`src/rtl/riscv_pkg.sv`:
```
// Shared register map, STATUS bit positions and TX state encoding for the GPIO/UART block.
// No logic of its own; latency n/a.
// Backpressure n/a.
package riscv_pkg;

    localparam logic [4:0] OFF_LED    = 5'h00;
    localparam logic [4:0] OFF_BTN    = 5'h04;
    localparam logic [4:0] OFF_EDGE   = 5'h08;
    localparam logic [4:0] OFF_TXDATA = 5'h0C;
    localparam logic [4:0] OFF_STATUS = 5'h10;

    localparam int ST_BUSY  = 0;
    localparam int ST_FULL  = 1;
    localparam int ST_EMPTY = 2;
    localparam int ST_OVF   = 3;

    typedef enum logic [1:0] {
        TX_IDLE,
        TX_START,
        TX_DATA,
        TX_STOP
    } tx_state_e;

    function automatic logic [31:0] be_mask(input logic [3:0] be);
        return {{8{be[3]}}, {8{be[2]}}, {8{be[1]}}, {8{be[0]}}};
    endfunction

endpackage

```
`src/rtl/btn_debounce.sv`:
```
// One button bit: 2-flop synchroniser then a stability counter; emits a rise pulse.
// Latency: 2 sync cycles + DEB_CYC stable cycles before btn_deb follows the input.
// Backpressure: none, free-running.
module btn_debounce #(
    parameter int DEB_CYC = 100_000
) (
    input  logic clk,
    input  logic rst_n,
    input  logic btn_raw,
    output logic btn_deb,
    output logic btn_rise
);
    localparam int CW = (DEB_CYC > 1) ? $clog2(DEB_CYC) : 1;

    logic          sync1_q, sync2_q;
    logic          deb_q, deb_d;
    logic [CW-1:0] cnt_q, cnt_d;

    // Counter only runs while the synchronised input disagrees; any agreement restarts the window.
    always_comb begin
        deb_d = deb_q;
        cnt_d = '0;
        if (sync2_q != deb_q) begin
            if (cnt_q == CW'(DEB_CYC - 1)) begin
                deb_d = sync2_q;
            end else begin
                cnt_d = cnt_q + 1'b1;
            end
        end
    end

    always_ff @(posedge clk or negedge rst_n) begin
        if (!rst_n) begin
            sync1_q <= 1'b0;
            sync2_q <= 1'b0;
            deb_q   <= 1'b0;
            cnt_q   <= '0;
        end else begin
            sync1_q <= btn_raw;
            sync2_q <= sync1_q;
            deb_q   <= deb_d;
            cnt_q   <= cnt_d;
        end
    end

    assign btn_deb  = deb_q;
    assign btn_rise = deb_d & ~deb_q;

endmodule

```
`src/rtl/sync_fifo.sv`:
```
// Generic single-clock circular FIFO with wrapping read/write pointers and occupancy count.
// Latency: pushed data visible at dout the cycle after the push.
// Backpressure: push ignored while full, pop ignored while empty; push+pop together keep count.
module sync_fifo #(
    parameter int W     = 8,
    parameter int DEPTH = 4
) (
    input  logic         clk,
    input  logic         rst_n,
    input  logic         push,
    input  logic         pop,
    input  logic [W-1:0] din,
    output logic [W-1:0] dout,
    output logic         full,
    output logic         empty
);
    localparam int AW  = (DEPTH > 1) ? $clog2(DEPTH) : 1;
    localparam int CNW = $clog2(DEPTH + 1);

    logic [DEPTH*W-1:0] mem_q, mem_d;
    logic [AW-1:0]      wptr_q, wptr_d, rptr_q, rptr_d;
    logic [CNW-1:0]     cnt_q, cnt_d;
    logic               do_push, do_pop;

    assign full    = (cnt_q == CNW'(DEPTH));
    assign empty   = (cnt_q == '0);
    assign do_push = push && !full;
    assign do_pop  = pop && !empty;
    assign dout    = mem_q[int'(rptr_q)*W +: W];

    always_comb begin
        mem_d  = mem_q;
        wptr_d = wptr_q;
        rptr_d = rptr_q;
        cnt_d  = cnt_q;
        if (do_push) begin
            mem_d[int'(wptr_q)*W +: W] = din;
            wptr_d = (int'(wptr_q) == DEPTH - 1) ? '0 : wptr_q + 1'b1;
        end
        if (do_pop) begin
            rptr_d = (int'(rptr_q) == DEPTH - 1) ? '0 : rptr_q + 1'b1;
        end
        case ({do_push, do_pop})
            2'b10:   cnt_d = cnt_q + 1'b1;
            2'b01:   cnt_d = cnt_q - 1'b1;
            default: cnt_d = cnt_q;
        endcase
    end

    always_ff @(posedge clk or negedge rst_n) begin
        if (!rst_n) begin
            mem_q  <= '0;
            wptr_q <= '0;
            rptr_q <= '0;
            cnt_q  <= '0;
        end else begin
            mem_q  <= mem_d;
            wptr_q <= wptr_d;
            rptr_q <= rptr_d;
            cnt_q  <= cnt_d;
        end
    end

endmodule

```
`src/rtl/mmio_gpio_uart.sv`:
```
// MMIO LED/button registers plus an 8N1 UART transmitter; UART_TX_FIFO_EN selects a FIFO_DEPTH queue over a holding register.
// Latency: writes land on the strobe edge, rdata one cycle after re, TX frame starts the cycle after a byte is queued.
// Backpressure: none on the bus; TXDATA writes to a full queue are dropped and flagged in STATUS.overflow.
module mmio_gpio_uart
    import riscv_pkg::*;
#(
    parameter int LED_W      = 4,
    parameter int BTN_W      = 4,
    parameter int CLK_HZ     = 10_000_000,
    parameter int BAUD       = 115200,
    parameter int DEB_CYC    = 100_000,
    parameter int FIFO_DEPTH = 4
) (
    input  logic             clk,
    input  logic             rst_n,
    input  logic             we,
    input  logic             re,
    input  logic [4:0]       addr,
    input  logic [3:0]       be,
    input  logic [31:0]      wdata,
    output logic [31:0]      rdata,
    output logic [LED_W-1:0] led,
    input  logic [BTN_W-1:0] btn,
    output logic             uart_tx
);
    localparam int DIV = CLK_HZ / BAUD;
    localparam int BCW = $clog2(DIV);
`ifdef UART_TX_FIFO_EN
    localparam int QDEPTH = FIFO_DEPTH;
`else
    localparam int QDEPTH = 1;
`endif

    logic [4:0]       off;
    logic [31:0]      bmask, wmask, rd_val;
    logic             wr_led, wr_edge, wr_tx, wr_stat;

    logic [LED_W-1:0] led_q, led_d;
    logic [BTN_W-1:0] edge_q, edge_d;
    logic             ovf_q, ovf_d;
    logic [31:0]      rdata_q, rdata_d;

    logic [BTN_W-1:0] btn_deb, btn_rise;

    logic             q_push, q_pop, q_full, q_empty;
    logic [7:0]       q_dat;

    tx_state_e        state_q;
    logic [BCW-1:0]   baud_q;
    logic [2:0]       bit_q;
    logic [7:0]       sh_q;
    logic             tx_q, busy_q;
    logic             baud_end;

    assign off     = {addr[4:2], 2'b00};
    assign bmask   = be_mask(be);
    assign wmask   = wdata & bmask;
    assign wr_led  = we && (off == OFF_LED);
    assign wr_edge = we && (off == OFF_EDGE);
    assign wr_tx   = we && (off == OFF_TXDATA);
    assign wr_stat = we && (off == OFF_STATUS);

    genvar gi;
    generate
        for (gi = 0; gi < BTN_W; gi++) begin : g_deb
            btn_debounce #(.DEB_CYC(DEB_CYC)) u_deb (
                .clk      (clk),
                .rst_n    (rst_n),
                .btn_raw  (btn[gi]),
                .btn_deb  (btn_deb[gi]),
                .btn_rise (btn_rise[gi])
            );
        end
    endgenerate

    // A depth-1 FIFO is exactly the holding register: full whenever it holds a byte.
    assign q_push = wr_tx && be[0] && !q_full;

    sync_fifo #(.W(8), .DEPTH(QDEPTH)) u_txq (
        .clk   (clk),
        .rst_n (rst_n),
        .push  (q_push),
        .pop   (q_pop),
        .din   (wdata[7:0]),
        .dout  (q_dat),
        .full  (q_full),
        .empty (q_empty)
    );

    assign baud_end = (baud_q == BCW'(DIV - 1));
    assign q_pop    = !q_empty && ((state_q == TX_IDLE) || (state_q == TX_STOP && baud_end));

    always_ff @(posedge clk or negedge rst_n) begin
        if (!rst_n) begin
            state_q <= TX_IDLE;
            baud_q  <= '0;
            bit_q   <= '0;
            sh_q    <= '0;
            tx_q    <= 1'b1;
            busy_q  <= 1'b0;
        end else begin
            case (state_q)
                TX_IDLE: begin
                    if (!q_empty) begin
                        state_q <= TX_START;
                        sh_q    <= q_dat;
                        baud_q  <= '0;
                        tx_q    <= 1'b0;
                        busy_q  <= 1'b1;
                    end
                end
                TX_START: begin
                    if (baud_end) begin
                        state_q <= TX_DATA;
                        baud_q  <= '0;
                        bit_q   <= '0;
                        tx_q    <= sh_q[0];
                        sh_q    <= {1'b0, sh_q[7:1]};
                    end else begin
                        baud_q <= baud_q + 1'b1;
                    end
                end
                TX_DATA: begin
                    if (baud_end) begin
                        baud_q <= '0;
                        if (bit_q == 3'd7) begin
                            state_q <= TX_STOP;
                            tx_q    <= 1'b1;
                        end else begin
                            bit_q <= bit_q + 1'b1;
                            tx_q  <= sh_q[0];
                            sh_q  <= {1'b0, sh_q[7:1]};
                        end
                    end else begin
                        baud_q <= baud_q + 1'b1;
                    end
                end
                TX_STOP: begin
                    if (baud_end) begin
                        baud_q <= '0;
                        if (!q_empty) begin
                            state_q <= TX_START;
                            sh_q    <= q_dat;
                            tx_q    <= 1'b0;
                        end else begin
                            state_q <= TX_IDLE;
                            busy_q  <= 1'b0;
                        end
                    end else begin
                        baud_q <= baud_q + 1'b1;
                    end
                end
                default: begin
                    state_q <= TX_IDLE;
                    tx_q    <= 1'b1;
                    busy_q  <= 1'b0;
                end
            endcase
        end
    end

    always_comb begin
        led_d   = led_q;
        edge_d  = edge_q;
        ovf_d   = ovf_q;
        rdata_d = rdata_q;
        rd_val  = '0;
        if (wr_led) led_d = (led_q & ~bmask[LED_W-1:0]) | wmask[LED_W-1:0];
        if (wr_edge) edge_d = edge_q & ~wmask[BTN_W-1:0];
        // A new rising edge wins over a same-cycle clear.
        edge_d = edge_d | btn_rise;
        if (wr_stat && wmask[ST_OVF]) ovf_d = 1'b0;
        if (wr_tx && be[0] && q_full) ovf_d = 1'b1;
        case (off)
            OFF_LED:    rd_val[LED_W-1:0] = led_q;
            OFF_BTN:    rd_val[BTN_W-1:0] = btn_deb;
            OFF_EDGE:   rd_val[BTN_W-1:0] = edge_q;
            OFF_STATUS: begin
                rd_val[ST_BUSY]  = busy_q;
                rd_val[ST_FULL]  = q_full;
                rd_val[ST_EMPTY] = q_empty;
                rd_val[ST_OVF]   = ovf_q;
            end
            default:    rd_val = '0;
        endcase
        if (re) rdata_d = rd_val;
    end

    always_ff @(posedge clk or negedge rst_n) begin
        if (!rst_n) begin
            led_q   <= '0;
            edge_q  <= '0;
            ovf_q   <= 1'b0;
            rdata_q <= '0;
        end else begin
            led_q   <= led_d;
            edge_q  <= edge_d;
            ovf_q   <= ovf_d;
            rdata_q <= rdata_d;
        end
    end

    assign led     = led_q;
    assign rdata   = rdata_q;
    assign uart_tx = tx_q;

    logic unused_ok;
    assign unused_ok = ^{addr[1:0], bmask, wmask, (FIFO_DEPTH != 0)};

endmodule

```
`config.mk`:
```
export PLATFORM = ihp-sg13g2
export DESIGN_NAME = mmio_gpio_uart
export DESIGN_NICKNAME = d
export VERILOG_FILES = /design/src/rtl/riscv_pkg.sv /design/src/rtl/btn_debounce.sv /design/src/rtl/sync_fifo.sv /design/src/rtl/mmio_gpio_uart.sv
export SDC_FILE = /design/constraint.sdc
export NUM_CORES = 1
export LEC_CHECK = 0
export BUFFER_PORTS_ARGS = -buffer_cell sg13g2_buf_2
export CAP_MARGIN = 30
export CORE_MARGIN = 24
export CORE_UTILIZATION = 40
export CTS_CLUSTER_DIAMETER = 30
export DETAILED_ROUTE_END_ITERATION = 16
export SYNTH_ARGS = -nofsm -noshare
export SYNTH_HDL_FRONTEND = slang
export SYNTH_HIERARCHICAL = 1
export SYNTH_SLANG_ARGS = --single-unit
export TNS_END_PERCENT = 100
```
`constraint.sdc`:
```
create_clock -name clk -period 1.9 [get_ports clk]
set_input_delay 0.38 -clock clk [delete_from_list [all_inputs] [get_ports clk]]
set_output_delay 0.38 -clock clk [all_outputs]
set_load 0.05 [all_outputs]
```
==> flow_summary.toml, run 1 <==
[timing]
setup_viol = 0
worst_pin_slew_ns = 0.303
fanout_violations = 1
finClkSkew_ns = 0.00774
grt_setup_unrepaired = "false"
fin_crit_sh_pct = 68.0
finalHoldViolCount = 0
maxSlewViolCount = 0
finalCriticalPeriod_ns = 1.29
setup_slack_ns = 0.609
max_slew_margin_pct = 87.9
max_freq_ghz = 0.775
final.setup.tns_ns = 0

[detailed_routing]
routed_via_density = 6.57
routed_wl_um = 19700
vias = 4832
drt_iter0_drc = 177
drc_errors = 0
dr.pass1.iters = 4
route.metal4.wl_um = 704
ant_nets = 0
metal3WireLength_um = 8130
metal2_length_um = 10800
wire_per_inst_um = 26.8

[clocking]
cts_setup_buffers = 0
cts_resized = 0
cts_tree = "done"
clk_latency_ns = 0.37
cts_root_buffer = "buf_8"
cts_buffer_depth = 3
hold_buffers = 0
cts_made_buffers = 49
ctsHtreeMaxLevel = 5
clk_pin_slew_worst_paths_ns = 0.02
cts_num_sinks = 124

[run_status]
failed_checks = "fanout limit"
status = "finished, violations left"

[setup_path]
ff2ff_setup_slack_ns = 0.61
slowest_stage = "buf_1"
cp_top_family = "buffers and inverters"
r2r_end = "sh_q[1]"
crit_fanout = 8
crit_buf_inv = 2
crit_top_cell = "buf_1"
cp.arrival_ns = 1.54
r2r-start = "state_q[1]"
crit_path_end_kind = "flip-flop"
slowest_delay_ns = 0.23
reg2reg_depth = 6
path_cells = "buf_1 -> nor2b_1 -> a22oi_1 -> o21ai_1 -> buf_1 -> mux2_1"
cp.depth = 6
required_ns = 2.15
startpoint_type = "flip-flop"
crit_type = "flip-flop to flip-flop"

[logic_synthesis]
synthTopCellsByArea = "dfrbpq_1 (53%), mux2_1 (6.1%), nor2_1 (5.2%)"
ys_seq_area_share_pct = 52.6
synth.top_cell.area_share_pct = 52.6
syn_inst = 634
synth_top_cell_by_area = "dfrbpq_1"
synth_common_cells = "dfrbpq_1 (124), nor2_1 (83), mux2_1 (39)"
synth-seq-cells = 124
synth_cell_type_count = 32
synth_warnings = 8
synth_most_common_cell = "dfrbpq_1"
avgSynthCellArea_um2 = 18.2
syn_area_um2 = 11500
ys.flop_type = "dfrbpq_1"

[power]
p_per_area_nw_per_um2 = 597
p_leak_nw = 1010
vdd_drop_max_v = 0.00782
switching_share_pct = 17.9
clock_power_share_pct = 43.4
p_int_mw = 6.55
switching_power_mw = 1.43
power.total_mw = 7.98
p_seq_share_pct = 49.6
comb_power_share_pct = 7.0

[floorplan]
die_area_um2 = 47500
core_um2 = 28200
die_w_um = 218
taps = 0
fp-row-count = 44
start_util_pct = 41.0
ios = 86
die_h_um = 218

[global_routing]
grt_usage_pct = 5.64
grt_max_degree = 17
antenna_found_initial = 0
grt_pass1_wl_um = 31700
grt_pass1_vias = 4968
grt.overflow.total = 0

[final_layout]
fin_nets = 782
drive_gt1_share_pct = 11.2
antenna_cells = 0
area_delta_synth_final_pct = 15.8
n_fill_cell = 1603

[place]
gp_congestion = 0.492
preCtsSetupSlack_ns = 0.309
port_buffers = 28
dpl.hpwl_um = 14600

[worst_hold_path]
hp-class = "input port to flip-flop"
min_from = "btn[3]"
holdPathStages = 1
whs_endpoint = "g_deb[3].u_deb/sync1_q"

[job]
max-cap-violations = 0
[registers in the layout, summed over array words and instances (netlist names), 2 cells and up]
register	cells
g_deb.u_deb/btn_deb	4
u_txq/mem_q	8
baud_q	7
edge_q	4
sh_q	8
led	4
g_deb.u_deb/sync2_q	4
rdata	4
g_deb.u_deb/cnt_q	68
bit_q	3
g_deb.u_deb/sync1_q	4
state_q	2
[worst max-delay path by stage]
| stage | start | end | slack (ns) |
|---|---|---|---|
| floorplan | addr[4] | u_txq/mem_q[7] | 0.54 |
| global placement | addr[3] | u_txq/mem_q[5] | 0.32 |
| detailed placement | addr[3] | u_txq/mem_q[7] | 0.31 |
| CTS | baud_q[0] | sh_q[0] | 0.61 |
| global route | state_q[1] | sh_q[4] | 0.50 |
| finish | state_q[1] | sh_q[1] | 0.61 |
[routing by layer]
| metal | share of wire (%) | GRT usage (%) |
|---|---|---|
| Metal2 | 55 | 15.1 |
| Metal3 | 41 | 8.24 |
| Metal4 | 3.6 | 0 |
| Metal5 | 0 | 0 |
[stage by stage]
stage,hold WS [ns],cell area (um^2),std cells,utilization (%)
detailed placement,0.185,11800,682,42.0
CTS,0.0834,13400,735,47.4
global placement,0.185,11800,682,42.0
global route,0.0763,13400,735,47.4
finish,0.103,13400,735,47.4
floorplan,0.184,11700,661,-
[logic make-up (layout without fill, tap and decap cells)]
kind of cell	count (synthesis)	count (layout)	share of synthesized area, %
AOI/OAI and AO/OA	66	66	5.66
buffers and inverters	62	136	4.64
muxes	39	39	6.13
other	1	28	0.0629
xor gates and xnor gates	63	63	7.92
and+or+nand+nor	279	279	23.0
DFF	124	124	52.6
[power groups by stage]
stage	Sequential [mW]	Combinational [mW]	Clock, mW
global route	3.98	0.610	3.65
floorplan	3.99	0.379	0
detailed placement	3.99	0.555	0
CTS	3.96	0.559	3.52
finish	3.96	0.556	3.47
global placement	3.98	0.542	0
[final cells by class]
type	count	area [um^2]	share of cell area, %
multi-input combinational	447	4930	36.9
sequential	124	6070	45.5
inverter	13	70.8	0.529
clock buffer	49	1500	11.3
clock inverter	4	21.8	0.163
timing repair buffer	70	562	4.21
tie	28	203	1.52
[cell usage in the layout, fill, tap and decap left out, drive strengths merged]
cell type,n
a21o,8
a21oi,17
buf,119
or2,1
a22oi,8
dfrbpq,124
or3,9
nor3,5
nor4,17
and2,29
a221oi,2
nand2,25
xor2,38
and4,27
nand4,24
tielo,28
nand3b,2
nor2,84
nand2b,3
nor2b,12
and3,11
nand3,30
mux2,39
o21ai,31
inv,17
xnor2,25
(Power assumes the default switching activity.)
==> run 2, diff against run 1 <==
==> constraint.sdc (replaced) <==
create_clock -name clk -period 1.1 [get_ports clk]
set_input_delay 0.22 -clock clk [delete_from_list [all_inputs] [get_ports clk]]
set_output_delay 0.22 -clock clk [all_outputs]
set_load 0.05 [all_outputs]
==> run 2 against run 1 <==
  * The flow still finishes with violations (fanout limit)
  * First-iteration DRC count is 41% higher
  * Sequential cell count is the same
  * Total power up 74%
  * Global-route usage up 0.11 points
  * Final area grew 4.5%
==> flow_summary.toml, run 2 (synthesis gave the netlist of run 1 again) <==
[setup_path]
startpoint_type = "flip-flop"
crit_fanout = 5
slowest_stage = "nor4_1"
cp.arrival_ns = 1.31
crit_path_end_kind = "flip-flop"
required_ns = 1.34
crit_buf_inv = 1
cp_top_family = "simple AND/OR/NAND/NOR gates"
slowest_delay_ns = 0.23
path_cells = "nor4_1 -> nand4_1 -> o21ai_1 -> buf_2 -> nor2_1"
crit_type = "flip-flop to flip-flop"

[worst_hold_path]
hp-class = "input port to flip-flop"

[clocking]
cts_buffer_depth = 3
cts_made_buffers = 49
clk_pin_slew_worst_paths_ns = 0.02
ctsHtreeMaxLevel = 5
cts_num_sinks = 124
cts_tree = "done"
clk_latency_ns = 0.37
cts_root_buffer = "buf_8"

[timing]
fin_crit_sh_pct = 96.9
fanout_violations = 1
finalCriticalPeriod_ns = 1.07
finClkSkew_ns = 0.00395
setup_viol = 0
setup_slack_ns = 0.0345
max_freq_ghz = 0.939
max_slew_margin_pct = 89.4
hold_ws_ns = 0.0531
finalHoldViolCount = 0
grt_setup_unrepaired = "true"
maxSlewViolCount = 0
worst_pin_slew_ns = 0.266

[detailed_routing]
drt_iter0_drc = 249
routed_wl_um = 19900
vias = 4891
drc_errors = 0
routed_via_density = 6.16
dr.pass1.iters = 4
ant_nets = 0
wire_per_inst_um = 25.1

[floorplan]
ios = 86
die_h_um = 218
start_util_pct = 41.0
die_w_um = 218
core_um2 = 28200
die_area_um2 = 47500
taps = 0
fp-row-count = 44

[power]
p_seq_share_pct = 48.6
p_per_area_nw_per_um2 = 996
switching_power_mw = 2.50
comb_power_share_pct = 8.4
p_leak_nw = 982
vdd_drop_max_v = 0.00729
switching_share_pct = 18.0
clock_power_share_pct = 43.0
p_int_mw = 11.4
power.total_mw = 13.9

[place]
port_buffers = 28
gp_congestion = 0.488
dpl.hpwl_um = 14700
preCtsSetupSlack_ns = -0.0779
place_area_um2 = 12300

[global_routing]
grt_pass1_wl_um = 32300
antenna_found_initial = 0
grt.overflow.total = 0
grt_pass1_vias = 5075
grt_usage_pct = 5.75
grt_max_degree = 17

[final_layout]
mostFrequentLayoutCell = "dfrbpq_1"
mostFrequentLayoutCells = "dfrbpq_1 (122), nor2_1 (83), buf_1 (72), buf_2 (48), mux2_1 (39)"
drive_gt1_share_pct = 14.5
n_fill_cell = 1575
area_delta_synth_final_pct = 20.9
fin_nets = 841
final_area_um2 = 14000
largest_reg_flops = 68
max_flop_register = "g_deb.u_deb/cnt_q"
reg.largest.list = "g_deb.u_deb/cnt_q: 68 flops, sh_q: 8 flops, u_txq/mem_q: 8 flops"
antenna_cells = 0

[run_status]
status = "finished, violations left"
failed_checks = "fanout limit"

[job]
max-cap-violations = 0
==> run 2: routing by layer <==
metal	vias to the layer above	wire length, um	global-route usage [%]
Metal1	2594	-	-
Metal2	2199	11300	14.9
Metal3	96	8170	8.63
Metal4	2	473	0.175
Metal5	-	5	0
==> run 2: cell type report <==
| type | instances | area [um^2] | share of cell area, % |
|---|---|---|---|
| sequential | 124 | 6080 | 43.5 |
| multi-input combinational | 447 | 4950 | 35.5 |
| clock buffer | 49 | 1500 | 10.8 |
| timing repair buffer | 129 | 1130 | 8.11 |
| tie | 28 | 203 | 1.46 |
| inverter | 13 | 70.8 | 0.507 |
| clock inverter | 4 | 21.8 | 0.156 |
==> run 2: power groups by stage <==
stage	registers (mW)	logic [mW]	clock network, mW
final	6.76	1.17	5.98
after global routing	6.79	1.29	6.30
after CTS	6.76	1.17	6.04
after detailed placement	6.80	1.15	0
after global placement	6.80	1.12	0
after floorplan	6.89	0.655	0
==> run 2: final timing paths <==
kind | from | to | slack (ns) | depth (start not counted)
min in group asynchronous | rst_n | g_deb[2].u_deb/cnt_q[6] | 0.16 | 1
worst min register to register | g_deb[2].u_deb/sync1_q | g_deb[2].u_deb/sync2_q | 0.19 | 0
worst min-delay path | wdata[5] | u_txq/mem_q[5] | 0.05 | 2
max in group asynchronous | rst_n | g_deb[2].u_deb/cnt_q[2] | 0.55 | 3
worst max-delay path | g_deb[0].u_deb/cnt_q[6] | g_deb[0].u_deb/cnt_q[5] | 0.03 | 5
worst max register to register | g_deb[0].u_deb/cnt_q[6] | g_deb[0].u_deb/cnt_q[5] | 0.03 | 5
==> run 2: timing repair <==
action                                 in CTS  in global routing
gates resized for setup                     0                 11
hold buffers                                4                  0
endpoints found under the hold margin       4                  0
setup endpoints to repair                   0                 40
setup buffers                               0                  3
==> run 2: per-stage QoR <==
stage	setup TNS (ns)	util, %	instances
floorplan	0	-	661
global placement	-0.568	43.7	734
detailed placement	-0.593	43.7	734
CTS	0	49.4	791
global route	-0.0376	49.5	794
finish	0	49.5	794
==> run 2: worst register-to-register path, stage by stage, from the launching register on <==
cell and delay, ns:
dfrbpq_1 0.21, nor4_1 0.23, nand4_1 0.16, o21ai_1 0.16, buf_2 0.14, nor2_1 0.05
==> run 3, diff against run 2 <==
==> constraint.sdc (replaced) <==
create_clock -name clk -period 1.34 [get_ports clk]
set_input_delay 0.268 -clock clk [delete_from_list [all_inputs] [get_ports clk]]
set_output_delay 0.268 -clock clk [all_outputs]
set_load 0.05 [all_outputs]
==> run 3 against run 2 <==
  * The flow still finishes with violations (fanout limit)
  * Core utilization down 1.7 points
  * Clock-buffer cell count unchanged
  * First-iteration DRC count down 34%
  * Final area down 3.4%
  * Sequential share of layout area up 1.5 points
  * Total power down 18%
  * Critical endpoint is now sh_q[6]
==> flow_summary.toml, run 3 (synthesis gave the netlist of run 1 again) <==
[run_status]
status = "finished, violations left"
failed_checks = "fanout limit"

[timing]
maxSlewViolCount = 0
finalCriticalPeriod_ns = 1.23
grt_setup_unrepaired = "false"
fanout_violations = 1
finalHoldViolCount = 0
setup_viol = 0
max_slew_margin_pct = 88.6
fin_crit_sh_pct = 91.8
finClkSkew_ns = 0.00538
max_freq_ghz = 0.813
worst_pin_slew_ns = 0.287
final.setup.tns_ns = 0

[final_layout]
antenna_cells = 0
mostFrequentLayoutCell = "dfrbpq_1"
mostFrequentLayoutCells = "dfrbpq_1 (124), nor2_1 (83), mux2_1 (39), xor2_1 (38)"
drive_gt1_share_pct = 12.1
max_flop_register = "g_deb.u_deb/cnt_q"
fin_nets = 791
reg.largest.list = "g_deb.u_deb/cnt_q: 68 flops, sh_q: 8 flops, u_txq/mem_q: 8 flops"
largest_reg_flops = 68
area_delta_synth_final_pct = 16.9
final_area_um2 = 13500

[worst_hold_path]
holdPathStages = 2
hp-class = "input port to flip-flop"
min_from = "wdata[6]"
whs_endpoint = "u_txq/mem_q[6]"

[power]
p_seq_share_pct = 49.4
switching_power_mw = 2.06
power.total_mw = 11.4
comb_power_share_pct = 7.1
p_leak_nw = 1010
clock_power_share_pct = 43.5
p_per_area_nw_per_um2 = 842
vdd_drop_max_v = 0.0100
switching_share_pct = 18.1
p_int_mw = 9.30

[global_routing]
grt.overflow.total = 0
grt_usage_pct = 5.60
grt_pass1_wl_um = 31500
grt_max_degree = 17
grt_pass1_vias = 5016
antenna_found_initial = 0

[setup_path]
ff2ff_setup_slack_ns = 0.11
cp.arrival_ns = 1.48
crit_buf_inv = 1
r2r_end = "sh_q[6]"
cp_top_family = "simple AND/OR/NAND/NOR gates"
slowest_delay_ns = 0.24
r2r-start = "baud_q[0]"
crit_type = "flip-flop to flip-flop"
startpoint_type = "flip-flop"
slowest_stage = "dfrbpq_1"
path_cells = "nand3b_1 -> or3_1 -> o21ai_1 -> buf_2 -> mux2_1"
crit_fanout = 8
required_ns = 1.59
crit_path_end_kind = "flip-flop"
reg2reg_depth = 5

[detailed_routing]
drc_errors = 0
drt_iter0_drc = 164
ant_nets = 0
wire_per_inst_um = 26.3
routed_wl_um = 19600
dr.pass1.iters = 4
vias = 4808
routed_via_density = 6.46

[clocking]
cts_root_buffer = "buf_8"
cts_made_buffers = 49
clk_pin_slew_worst_paths_ns = 0.02
cts_num_sinks = 124
clk_latency_ns = 0.37
cts_resized = 0
cts_tree = "done"
cts_buffer_depth = 3
cts_setup_buffers = 0
ctsHtreeMaxLevel = 5

[place]
gp_congestion = 0.493
port_buffers = 28
dpl.hpwl_um = 14500
place_area_um2 = 11900

[floorplan]
fp-row-count = 44
die_h_um = 218
die_w_um = 218
taps = 0
die_area_um2 = 47500
start_util_pct = 41.0
ios = 86
core_um2 = 28200

[job]
max-cap-violations = 0
-- run 3: how the worst max path moves through the flow --
stage          startpoint             end  slack, ns  cells after the start
4_1_cts         baud_q[0]         sh_q[7]       0.12                      5
3_5_place_dp      addr[3]  u_txq/mem_q[2]       0.05                      7
5_1_grt         baud_q[0]         sh_q[7]       0.03                      5
2_1_floorplan     addr[4]  u_txq/mem_q[7]       0.09                      7
6_report        baud_q[0]         sh_q[6]       0.11                      5
3_3_place_gp      addr[3]  u_txq/mem_q[6]       0.06                      7
-- run 3: what timing repair did --
| action | CTS | global route |
|---|---|---|
| hold buffers | 4 | 0 |
| hold endpoints to repair | 4 | 0 |
| setup endpoints to repair | 0 | 0 |
-- run 3: layer usage --
layer	share of wire (%)	GRT usage (%)	wire, um
Metal5	0.010	0	2
Metal2	57	14.6	11100
Metal3	41	8.41	8070
Metal4	2.1	0.0737	402
-- run 3: power by group through the flow --
stage                     registers, mW  clock network, mW  logic (mW)
after floorplan                    5.66                  0       0.537
after global placement             5.64                  0       0.772
after detailed placement           5.66                  0       0.796
after CTS                          5.62               5.00       0.808
after global routing               5.65               5.19       0.882
final                              5.62               4.94       0.804
-- run 3: final cells by class --
cell class,count,area [um^2]
tie,28,203
timing repair buffer,79,693
sequential,124,6070
fill,1576,14700
clock inverter,4,21.8
clock buffer,49,1500
inverter,13,70.8
multi-input combinational,447,4930
-- run 3: per-stage QoR --
stage / hold WS [ns] / instances / utilization, % / setup WS [ns]
final: 0.0996 / 744 / 47.9 / 0.110
after global routing: 0.0676 / 744 / 47.9 / 0.0277
after CTS: 0.0750 / 744 / 47.9 / 0.115
after detailed placement: 0.185 / 687 / 42.2 / 0.0516
after global placement: 0.184 / 687 / 42.2 / 0.0624
after floorplan: 0.184 / 661 / - / 0.0895
